<file path="src/rtl/seq_mult_8bit.sv">
// Iterative 8x8 multiplier: one shift/add step per cycle through a single
// 8-bit carry-lookahead adder. Unsigned operands use radix-2 shift-add,
// signed operands use radix-2 Booth recoding. A run is 8 steps long.

// 8-bit carry-lookahead adder with carry-out and signed-overflow flag.
module cla_8bit (
    input  logic [7:0] a,
    input  logic [7:0] b,
    input  logic       c_in,
    output logic [7:0] s,
    output logic       cout,
    output logic       ovfl
);
    logic [7:0] g;
    logic [7:0] p;
    logic [8:0] c;

    assign c[0] = c_in;

    for (genvar gi = 0; gi < 8; gi++) begin : g_bit
        logic carry_term;

        assign g[gi] = a[gi] & b[gi];
        assign p[gi] = a[gi] ^ b[gi];

        // Each carry is expanded from the generate/propagate terms of all lower bits.
        always_comb begin
            carry_term = c_in;
            for (int j = 0; j <= gi; j++) begin
                carry_term = g[j] | (p[j] & carry_term);
            end
        end

        assign c[gi+1] = carry_term;
        assign s[gi]   = p[gi] ^ c[gi];
    end

    assign cout = c[8];
    assign ovfl = c[8] ^ c[7];
endmodule

module seq_mult_8bit #(
    parameter int WIDTH = 8,
    parameter int STEPS = 8
) (
    input  logic                 clk,
    input  logic                 rst,
    input  logic                 start,
    input  logic                 sgn,
    input  logic [WIDTH-1:0]     mcand,
    input  logic [WIDTH-1:0]     mplier,
    output logic                 busy,
    output logic                 done,
    output logic [2*WIDTH-1:0]   prod,
    output logic                 ovfl
);
    localparam int CW = $clog2(STEPS);
    localparam logic [CW-1:0] LAST = CW'(STEPS - 1);

    typedef enum logic [1:0] {
        S_IDLE = 2'd0,
        S_RUN  = 2'd1,
        S_DONE = 2'd2
    } state_t;

    state_t state_reg, state_next;

    logic [WIDTH-1:0]   a_reg;
    logic [WIDTH-1:0]   q_reg;
    logic [WIDTH-1:0]   m_reg;
    logic               q_m1_reg;
    logic               sgn_reg;
    logic [CW-1:0]      count_reg;
    logic [2*WIDTH-1:0] prod_reg;
    logic               ovfl_reg;

    // Adder interface and step results
    logic [WIDTH-1:0]   add_b;
    logic               add_cin;
    logic [WIDTH-1:0]   add_s;
    logic               add_cout;
    logic               add_ovfl;
    logic               do_add;
    logic [WIDTH-1:0]   sum;
    logic               shift_in;
    logic [WIDTH-1:0]   a_next;
    logic [WIDTH-1:0]   q_next;
    logic [2*WIDTH-1:0] prod_next;
    logic               ovfl_next;
    logic               last_step;

    // The adder is always driven; its result is only used on add/sub steps.
    cla_8bit u_cla (
        .a    (a_reg),
        .b    (add_b),
        .c_in (add_cin),
        .s    (add_s),
        .cout (add_cout),
        .ovfl (add_ovfl)
    );

    // Step decode: pick the adder operand, then form the shifted {A,Q}.
    always_comb begin
        do_add  = 1'b0;
        add_b   = m_reg;
        add_cin = 1'b0;
        if (sgn_reg) begin
            unique case ({q_reg[0], q_m1_reg})
                2'b01: do_add = 1'b1;
                2'b10: begin
                    do_add  = 1'b1;
                    add_b   = ~m_reg;
                    add_cin = 1'b1;
                end
                default: do_add = 1'b0;
            endcase
        end else begin
            do_add = q_reg[0];
        end

        sum = do_add ? add_s : a_reg;

        // Signed: true sign of the 9-bit result, which fixes the case where
        // the 8-bit sum overflowed (e.g. subtracting M=-128).
        if (sgn_reg) begin
            shift_in = sum[WIDTH-1] ^ (do_add & add_ovfl);
        end else begin
            shift_in = do_add & add_cout;
        end

        a_next    = {shift_in, sum[WIDTH-1:1]};
        q_next    = {sum[0], q_reg[WIDTH-1:1]};
        prod_next = {a_next, q_next};

        if (sgn_reg) begin
            ovfl_next = (prod_next[2*WIDTH-1:WIDTH] != {WIDTH{prod_next[WIDTH-1]}});
        end else begin
            ovfl_next = (prod_next[2*WIDTH-1:WIDTH] != '0);
        end
    end

    assign last_step = (state_reg == S_RUN) && (count_reg == LAST);

    // State register.
    always_ff @(posedge clk) begin
        if (rst) begin
            state_reg <= S_IDLE;
        end else begin
            state_reg <= state_next;
        end
    end

    // Next-state and status outputs.
    always_comb begin
        state_next = state_reg;
        busy       = 1'b0;
        done       = 1'b0;
        unique case (state_reg)
            S_IDLE: begin
                if (start) state_next = S_RUN;
            end
            S_RUN: begin
                busy = 1'b1;
                if (count_reg == LAST) state_next = S_DONE;
            end
            S_DONE: begin
                done       = 1'b1;
                state_next = S_IDLE;
            end
            default: state_next = S_IDLE;
        endcase
    end

    // Datapath: latch operands on accepted start, iterate in RUN, capture
    // the product and overflow flag on the final step.
    always_ff @(posedge clk) begin
        if (rst) begin
            a_reg     <= '0;
            q_reg     <= '0;
            m_reg     <= '0;
            q_m1_reg  <= 1'b0;
            sgn_reg   <= 1'b0;
            count_reg <= '0;
            prod_reg  <= '0;
            ovfl_reg  <= 1'b0;
        end else begin
            if (state_reg == S_IDLE && start) begin
                a_reg     <= '0;
                q_reg     <= mplier;
                m_reg     <= mcand;
                q_m1_reg  <= 1'b0;
                sgn_reg   <= sgn;
                count_reg <= '0;
            end else if (state_reg == S_RUN) begin
                a_reg     <= a_next;
                q_reg     <= q_next;
                q_m1_reg  <= q_reg[0];
                count_reg <= count_reg + CW'(1);
            end
            if (last_step) begin
                prod_reg <= prod_next;
                ovfl_reg <= ovfl_next;
            end
        end
    end

    assign prod = prod_reg;
    assign ovfl = ovfl_reg;
endmodule

</file>
<file path="config.mk">
export PLATFORM = ihp-sg13g2
export DESIGN_NAME = seq_mult_8bit
export DESIGN_NICKNAME = d
export VERILOG_FILES = /design/src/rtl/seq_mult_8bit.sv
export SDC_FILE = /design/constraint.sdc
export NUM_CORES = 1
export LEC_CHECK = 0
export ABC_AREA = 1
export ABC_CLOCK_PERIOD_IN_PS = 3100
export BUFFER_PORTS_ARGS = -buffer_cell sg13g2_buf_2
export CAP_MARGIN = 40
export CELL_PAD_IN_SITES_DETAIL_PLACEMENT = 0
export CELL_PAD_IN_SITES_GLOBAL_PLACEMENT = 2
export CORE_ASPECT_RATIO = 0.75
export CORE_MARGIN = 20
export CORE_UTILIZATION = 37
export CTS_CLUSTER_SIZE = 8
export DETAILED_ROUTE_END_ITERATION = 8
export GPL_TIMING_DRIVEN = 0
export PLACE_DENSITY = 0.8
export SKIP_CTS_REPAIR_TIMING = 1
export SYNTH_ARGS = -nofsm -noshare
export SYNTH_HDL_FRONTEND = slang
export SYNTH_HIERARCHICAL = 1
export SYNTH_SLANG_ARGS = --single-unit
</file>
<file path="constraint.sdc">
create_clock -name clk -period 3.1 [get_ports clk]
set_input_delay 0.465 -clock clk [delete_from_list [all_inputs] [get_ports clk]]
set_output_delay 0.465 -clock clk [all_outputs]
set_load 0.005 [all_outputs]
</file>
==> impl_metrics.ini, run 1 <==
[routing]
wl_metal3_um = 4850
drt_iter0_drc = 72
vias = 2239
drc = 0
first_pass_iters = 4
wl_per_cell_um = 22.8
wl_metal4_um = 48
wl_metal2_um = 4980
via_per_inst = 5.17
wl_um = 9890
highest_layer = Metal5
drtAntennaViolNets = 0

[cts]
clock_sinks = 48
clk_pin_slew_ns = 0.05
h-tree-depth = 3
cts_root_buf = buf_4
cts_tree = done
clock_latency_ns = 0.24
cts_buffers = 9
clockBufferDepth = 2

[logic_synthesis]
synth_simple_gate_area_share_pct = 20.3
synth_top_area_share_pct = 48.9
synth_area_mm2 = 0.00481
synth.area.top_cells = dfrbpq_1 (49%), a21oi_1 (7.9%), o21ai_1 (7.2%), nand2_1 (6.5%), inv_1 (4.4%)
synth_largest_area_cell = dfrbpq_1
synth_seq_cells = 48
synth-xor-area-share_pct = 6.34
synthMuxAreaShare_pct = 0
syn_avg_cell_area_um2 = 14.8
synth_compound_area_share_pct = 17.4
ys_seq_area_share_pct = 48.9
yosysWarnings = 4
synth_comb_area_leader = simple AND/OR/NAND/NOR gates
ys_types = 25
synthCells = 325

[pwr]
p_seq_share_pct = 69.0
power_density_mw_per_mm2 = 222
power_w = 0.00127
switching_share_pct = 19.3
p_comb_share_pct = 11.1
p_int_w = 0.00102
p_clk_share_pct = 19.9
p_leak_nw = 430
power.switching_w = 0.000245
vdd_drop_max_mv = 1.36

[sta]
worst_pin_slew_ns = 0.354
timing_max_transition_violations_final = 0
post-route-period-util_pct = 86.4
period_needed_ns = 2.68
relSlewSlack_pct = 85.9
timing.fmax_ghz = 0.373
finalHoldViolations = 0
hold-worst-slack_ns = 0.309
setup_violations = 0
drv_fanout = 0
tns_ns = 0
fin_worst_skew_ns = 0.00668
grt_setup_unrepaired = no

[grt]
grt_pass1_vias = 2468
gr-total-overflow = 0
grt_use_total_pct = 5.90
antenna_found_initial = 0
grt_first_pass_wirelength_um = 15600
grt_max_degree = 9

[flow_run]
maxCapViolCount = 0

[critical_path]
crit_start = sgn_reg$_SDFFE_PP0P_
critPathKind = reg2reg
reg2reg_to = ovfl$_SDFFE_PP0P_
worstPathMaxFanout = 8
cp_data_arrival_time_ns = 2.80
critPathSlowestCell = dfrbpq_1
r2r-start = sgn_reg$_SDFFE_PP0P_
rr_worst_depth = 29
cpMostUsedCell = nand2_2
required_ns = 3.22
cpPeakStageDelay_ns = 0.26
rrSetupSlack_ns = 0.42
cp-end-kind = register
start_kind = register

[cells_and_area]
fin_nets = 455
area_delta_synth_final_pct = 19.1
layout_common_cells = dfrbpq_1 (48), tiehi (48), nand2_1 (43), a21oi_1 (42), inv_1 (39)
antenna_cells = 0
fillCellCount = 792
largest_reg_flops = 16
final_core_util_pct = 46.3
multi_input_area_mm2 = 0.00212
drive_gt1_share_pct = 18.2
seq_area_mm2 = 0.00235
stdcell_area_mm2 = 0.00573

[floorplanning]
die_w_um = 172
die_y_um = 139
die_area_mm2 = 0.0238
start_util_pct = 38.8
tap_cells = 0
io_pins = 39
core_area_mm2 = 0.0124
num_rows = 25

[place]
gp_congestion = 0.466
hpwl_um = 8000
port_buffers = 38
place_area_mm2 = 0.00560

[min_path]
hold_class = reg2reg
hp-start = count_reg[2]$_SDFFE_PP0P_
min_path_cells = 2
worstHoldEndpoint = count_reg[2]$_SDFFE_PP0P_

[status]
status = finished, final reports clean
## per-stage QoR
step	cells	worst slack (ns)
final	433	0.421
after global routing	433	0.0726
after CTS	433	0.379
after detailed placement	424	0.399
after global placement	410	0.530
after floorplan	372	0.927
## area by class of cell
class                           instances  share of cell area (%)
Buffer                                 12                    1.81
Multi-Input combinational cell        223                    37.0
Clock buffer                            9                    2.28
Sequential cell                        48                    41.1
Timing Repair Buffer                   52                    7.79
Tie cell                               48                    6.08
Inverter                               41                    4.02
## critical path, delay by kind of cell, from the launching register on
family	cells	cell delay, ns
compound gates	1	0.14
simple gates	24	1.52
flops	1	0.26
xor+xnor	1	0.17
buf+inv	3	0.47
## power by group through the flow
stage               Combinational [W]  Clock (W)  Sequential [W]
CTS                          0.000142   0.000259        0.000876
finish                       0.000141   0.000253        0.000876
global route                 0.000162   0.000279        0.000877
global placement             0.000136          0        0.000887
floorplan                    0.000102          0        0.000884
detailed placement           0.000141          0        0.000888
## layer usage
metal | GRT usage [%] | up-vias
Metal1 | - | 1265
Metal2 | 12.9 | 960
Metal5 | 0 | -
Metal4 | 0 | 3
Metal3 | 10.8 | 11
## cells by family after synthesis
logic type	Yosys count
buf+inv	53
simple gates	113
compound gates	89
flops	48
other cells	1
xor+xnor	21
## worst max path at each step
stage | to | slack (ns)
after floorplan | ovfl$_SDFFE_PP0P_ | 0.93
after global placement | ovfl$_SDFFE_PP0P_ | 0.53
after detailed placement | ovfl$_SDFFE_PP0P_ | 0.40
after CTS | ovfl$_SDFFE_PP0P_ | 0.38
after global routing | ovfl$_SDFFE_PP0P_ | 0.07
final | ovfl$_SDFFE_PP0P_ | 0.42
## cell usage after synthesis
master,instances
a21oi_1,42
a21oi_2,1
a221oi_1,3
a22oi_1,5
and3_1,1
buf_1,11
buf_8,1
dfrbpq_1,48
inv_1,39
inv_2,1
inv_4,1
nand2_1,43
nand2_2,16
nand2b_1,2
nand2b_2,1
nand3_1,8
nor2_1,21
nor2_2,7
nor2b_1,3
nor2b_2,4
nor3_1,7
o21ai_1,38
tiehi,1
xnor2_1,9
xor2_1,12
Note: power is estimated with default switching activity, not from simulation.
==> inputs of run 2 (changes only) <==
Settings changed: CORE_MARGIN 20 to 24.
==> run 2 against run 1 <==
Net effect:
- clock skew barely moved
- sequential share of layout area barely moved
- clock-buffer cell count did not move
- setup slack improved by 0.060 ns
- register-to-register slack improved by 0.06 ns
- global-route usage fell by 0.41 points
- clock power fell by 3%
- via count rose by 0.36%
- critical path depth rose by 2
- routed wire length rose by 3.0%
- non-clock buffer count did not move
- highest routed layer is now Metal4
==> impl_metrics.ini, run 2 (synthesis results as in run 1) <==
[floorplanning]
die_w_um = 180
core_area_mm2 = 0.0124
start_util_pct = 38.7
die_area_mm2 = 0.0264
die_y_um = 147
tap_cells = 0
io_pins = 39
num_rows = 25

[cts]
cts_buffers = 9
cts_root_buf = buf_4
clockBufferDepth = 2
cts_tree = done
h-tree-depth = 3
clock_latency_ns = 0.23
clk_pin_slew_ns = 0.05
clock_sinks = 48

[pwr]
p_clk_share_pct = 19.4
vdd_drop_max_mv = 1.28
p_seq_share_pct = 69.3
p_leak_nw = 432
switching_share_pct = 19.0
p_comb_share_pct = 11.3
power.switching_w = 0.000240
power_w = 0.00126
power_density_mw_per_mm2 = 221
p_int_w = 0.00102

[grt]
gr-total-overflow = 0
grt_pass1_vias = 2453
grt_first_pass_wirelength_um = 16100
grt_use_total_pct = 5.49
antenna_found_initial = 0
grt_max_degree = 9

[place]
gp_congestion = 0.467
hpwl_um = 8320
port_buffers = 38

[routing]
vias = 2247
wl_per_cell_um = 23.5
wl_um = 10200
drtAntennaViolNets = 0
first_pass_iters = 4
drt_iter0_drc = 68
via_per_inst = 5.19
drc = 0

[sta]
drv_fanout = 0
finalHoldViolations = 0
timing_max_transition_violations_final = 0
fin_worst_skew_ns = 0.00655
grt_setup_unrepaired = no
period_needed_ns = 2.62
relSlewSlack_pct = 84.5
tns_ns = 0
post-route-period-util_pct = 84.5
timing.fmax_ghz = 0.382
setup_violations = 0
worst_pin_slew_ns = 0.388

[cells_and_area]
layout_common_cells = dfrbpq_1 (48), tiehi (48), nand2_1 (43), a21oi_1 (42)
fillCellCount = 800
area_delta_synth_final_pct = 19.1
antenna_cells = 0
fin_nets = 455
largest_reg_flops = 16
drive_gt1_share_pct = 18.5

[critical_path]
critPathKind = reg2reg
required_ns = 3.22
critPathSlowestCell = dfrbpq_1
cpMostUsedCell = nand2_2
start_kind = register
cpPeakStageDelay_ns = 0.26
cp-end-kind = register
cp_data_arrival_time_ns = 2.74
worstPathMaxFanout = 8

[flow_run]
maxCapViolCount = 0

[min_path]
hold_class = reg2reg

[status]
status = finished, final reports clean
run 2: cell types whose count changed in the layout (fill, tap and decap cells not counted):
cell	previous run	this run
buf_2	38	39
buf_1	25	24
run 2: metrics by stage:
step	cell area (um^2)	utilization (%)	cells	setup WS (ns)	hold slack [ns]
3_5_place_dp	5600	45.0	424	0.308	0.291
2_1_floorplan	5150	-	372	0.927	0.276
5_1_grt	5730	46.1	433	0.0306	0.324
3_3_place_gp	5500	44.2	410	0.482	0.293
4_1_cts	5730	46.1	433	0.295	0.302
6_report	5730	46.1	433	0.481	0.299
run 2: path summary, 6_finish.rpt:
| check | cells after the start | end | slack (ns) | start |
|---|---|---|---|---|
| max | 31 | ovfl$_SDFFE_PP0P_ | 0.48 | sgn_reg$_SDFFE_PP0P_ |
| min | 2 | prod[0]$_SDFFE_PP0P_ | 0.30 | q_reg[1]$_SDFFE_PP0P_ |
| max reg2reg | 31 | ovfl$_SDFFE_PP0P_ | 0.48 | sgn_reg$_SDFFE_PP0P_ |
| min reg2reg | 2 | prod[0]$_SDFFE_PP0P_ | 0.30 | q_reg[1]$_SDFFE_PP0P_ |
run 2: critical path: cells and delay by family, from the launching register on:
family | cells | cell delay, ns
xor+xnor | 1 | 0.16
buf+inv | 4 | 0.50
compound gates | 1 | 0.13
simple gates | 25 | 1.46
flops | 1 | 0.26
run 2: power groups by stage:
| stage | registers [W] | logic (W) | clock network, W |
|---|---|---|---|
| after global routing | 0.000877 | 0.000164 | 0.000279 |
| after global placement | 0.000887 | 0.000137 | 0 |
| after floorplan | 0.000884 | 0.000102 | 0 |
| after CTS | 0.000876 | 0.000144 | 0.000258 |
| after detailed placement | 0.000888 | 0.000143 | 0 |
| final | 0.000876 | 0.000143 | 0.000246 |
run 2: metal layers:
layer	wire length, um	GRT usage (%)	vias up
Metal5	0	0	-
Metal4	79	0	0
Metal1	-	-	1261
Metal2	5020	11.9	968
Metal3	5090	10.1	18
run 2: layout make-up:
cell class	instances	area [um^2]	area share, %
sequential	48	2350	41.0
clock buffer	9	131	2.28
multi-input combinational	223	2120	37.0
buffer	12	103	1.80
timing repair buffer	52	448	7.82
inverter	41	230	4.02
tie	48	348	6.08
==> inputs of run 3 (changes only) <==
Settings changed: ABC_AREA 1 to 0, ABC_CLOCK_PERIOD_IN_PS 3100 to 2100, CORE_UTILIZATION 37 to 35, PLACE_DENSITY 0.8 to 0.77.
Clock period 3.1 ns to 2.1 ns, I/O delays scaled along.
==> run 3 against run 2 <==
Net effect:
- clock power up 46%
- non-clock buffer count grew 26
- cell area up 6.2%
- worst hold slack worse by 0.063 ns
- synthesized cell count shrank 4.3%
- critical path type unchanged
==> impl_metrics.ini, run 3 <==
[routing]
drc = 0
wl_metal3_um = 5260
drt_iter0_drc = 129
wl_per_cell_um = 23.4
vias = 2358
wl_um = 10300
via_per_inst = 5.35
drtAntennaViolNets = 0
first_pass_iters = 4
wl_metal2_um = 5020
wl_metal4_um = 53

[pwr]
power_density_mw_per_mm2 = 307
p_leak_nw = 478
vdd_drop_max_mv = 3.63

[cells_and_area]
multi_input_area_mm2 = 0.00243
antenna_cells = 0
fin_cells = 441
stdcell_area_mm2 = 0.00609
fillCellCount = 877
final_core_util_pct = 45.1
largest_reg_flops = 16
drive_gt1_share_pct = 18.6
fin_nets = 463
layout_common_cells = nand2_1 (48), tiehi (48), nor2_1 (46), dfrbpq_1 (45), buf_2 (43)
seq_area_mm2 = 0.00236
area_delta_synth_final_pct = 22.5

[grt]
grt_max_degree = 9
grt_pass1_vias = 2536
grt_use_total_pct = 5.17
antenna_found_initial = 0
gr-total-overflow = 0
grt_first_pass_wirelength_um = 16000

[sta]
relSlewSlack_pct = 90.6
period_needed_ns = 2.05
setup_violations = 0
grt_setup_unrepaired = yes
final.setup.worst_slack_ns = 0.0463
drv_fanout = 0
fin_worst_skew_ns = 0.00491
tns_ns = 0
post-route-period-util_pct = 97.8
timing.fmax_ghz = 0.487
timing_max_transition_violations_final = 0
finalHoldViolations = 0
worst_pin_slew_ns = 0.236

[critical_path]
cp-end-kind = register
r2r-start = q_m1_reg$_SDFFE_PP0P_
crit_chain = nand3b_1, buf_2, buf_8, xnor2_1, a22oi_1, nand3_1, a21oi_2, nor2_2, a21oi_2, mux2_1, xor2_1, mux2_1, mux2_2, a221oi_1, o21ai_1
cpPeakStageDelay_ns = 0.20
critPathKind = reg2reg
critPathSlowestCell = dfrbpq_2
reg2reg_to = ovfl$_SDFFE_PP0P_
start_kind = register
cp_data_arrival_time_ns = 2.17
rrSetupSlack_ns = 0.05
rr_worst_depth = 15
worstPathMaxFanout = 7
required_ns = 2.22

[floorplanning]
die_area_mm2 = 0.0281
start_util_pct = 36.8
die_w_um = 186
die_y_um = 151
core_area_mm2 = 0.0135
tap_cells = 0
io_pins = 39
num_rows = 26

[logic_synthesis]
synthCells = 311
ys_types = 32
yosysWarnings = 4
synth_seq_cells = 48
synth_common_cells = dfrbpq_1 (48), nand2_1 (48), nor2_1 (48)
synth-main-ff-cell = dfrbpq_1
syn_avg_cell_area_um2 = 16.0
synth_largest_area_cell = dfrbpq_1
synth_top_area_share_pct = 47.3
ys_seq_area_share_pct = 47.3
synth.area.top_cells = dfrbpq_1 (47%), nand2_1 (7.0%), nor2_1 (7.0%), xnor2_1 (6.1%), a21oi_1 (5.3%)
synth_area_mm2 = 0.00497

[cts]
clock_latency_ns = 0.24
clock_sinks = 48
clk_pin_slew_ns = 0.05
cts_buffers = 9
cts_root_buf = buf_4
h-tree-depth = 3
clockBufferDepth = 2
cts_tree = done

[place]
place_inst = 413
pre_cts_ws_ns = -0.343
gp_congestion = 0.469
port_buffers = 37
hpwl_um = 8210
place_area_mm2 = 0.00578

[flow_run]
maxCapViolCount = 0

[status]
status = finished, final reports clean

[min_path]
worstHoldEndpoint = prod[7]$_SDFFE_PP0P_
hold_class = in2reg
hp-start = rst
min_path_cells = 2
[run 3: worst max-delay path by stage]
stage / start / endpoint / slack, ns / cells after the start
2_1_floorplan: q_reg[0]$_SDFFE_PP0P_ / ovfl$_SDFFE_PP0P_ / 0.07 / 14
3_3_place_gp: q_m1_reg$_SDFFE_PP0P_ / ovfl$_SDFFE_PP0P_ / -0.29 / 14
3_5_place_dp: q_reg[0]$_SDFFE_PP0P_ / ovfl$_SDFFE_PP0P_ / -0.34 / 15
4_1_cts: q_reg[0]$_SDFFE_PP0P_ / ovfl$_SDFFE_PP0P_ / -0.36 / 15
5_1_grt: q_reg[0]$_SDFFE_PP0P_ / ovfl$_SDFFE_PP0P_ / -0.10 / 16
6_report: q_m1_reg$_SDFFE_PP0P_ / ovfl$_SDFFE_PP0P_ / 0.05 / 15
[run 3: kinds of logic (layout without fill, tap and decap cells)]
| kind of cell | after synthesis | after routing | synth area share (%) |
|---|---|---|---|
| simple gates | 147 | 147 | 24.4 |
| compound gates | 51 | 51 | 10.3 |
| flops | 48 | 48 | 47.3 |
| xor+xnor | 30 | 30 | 8.77 |
| buf+inv | 21 | 104 | 3.98 |
| mux | 13 | 13 | 5.11 |
| other cells | 1 | 48 | 0.146 |
[run 3: layer usage]
layer | up-vias | share of wire, % | track usage [%]
Metal2 | 1048 | 49 | 11.1
Metal3 | 11 | 51 | 9.70
Metal1 | 1299 | - | -
Metal4 | 0 | 0.51 | 0
Metal5 | - | 0 | 0
[run 3: area by class of cell]
class / count / area share (%)
tie cells: 48 / 5.72
plain buffers: 16 / 2.83
flip-flops and latches: 48 / 38.7
clock buffers: 9 / 2.15
repair buffers: 74 / 10.2
multi-input cells: 241 / 39.9
inverters: 5 / 0.447
[run 3: critical path: cells and delay by family, from the launching register on]
kind                      cells  cell delay, ns
AOI/OAI and AO/OA             5            0.54
xor gates and xnor gates      2            0.24
buffers and inverters         2            0.17
DFF                           1            0.20
muxes                         3            0.48
and+or+nand+nor               3            0.28
[run 3: report_power, final]
group,internal (W),switching [W]
clock network,0.000158,0.000201
logic,0.0000950,0.000122
registers,0.00127,0.0000196
total,0.00153,0.000343
[run 3: through the flow]
step / hold WS, ns / total power, W
after floorplan: 0.282 / 0.00145
after global placement: 0.287 / 0.00150
after detailed placement: 0.292 / 0.00151
after CTS: 0.223 / 0.00187
after global routing: 0.217 / 0.00195
final: 0.236 / 0.00187
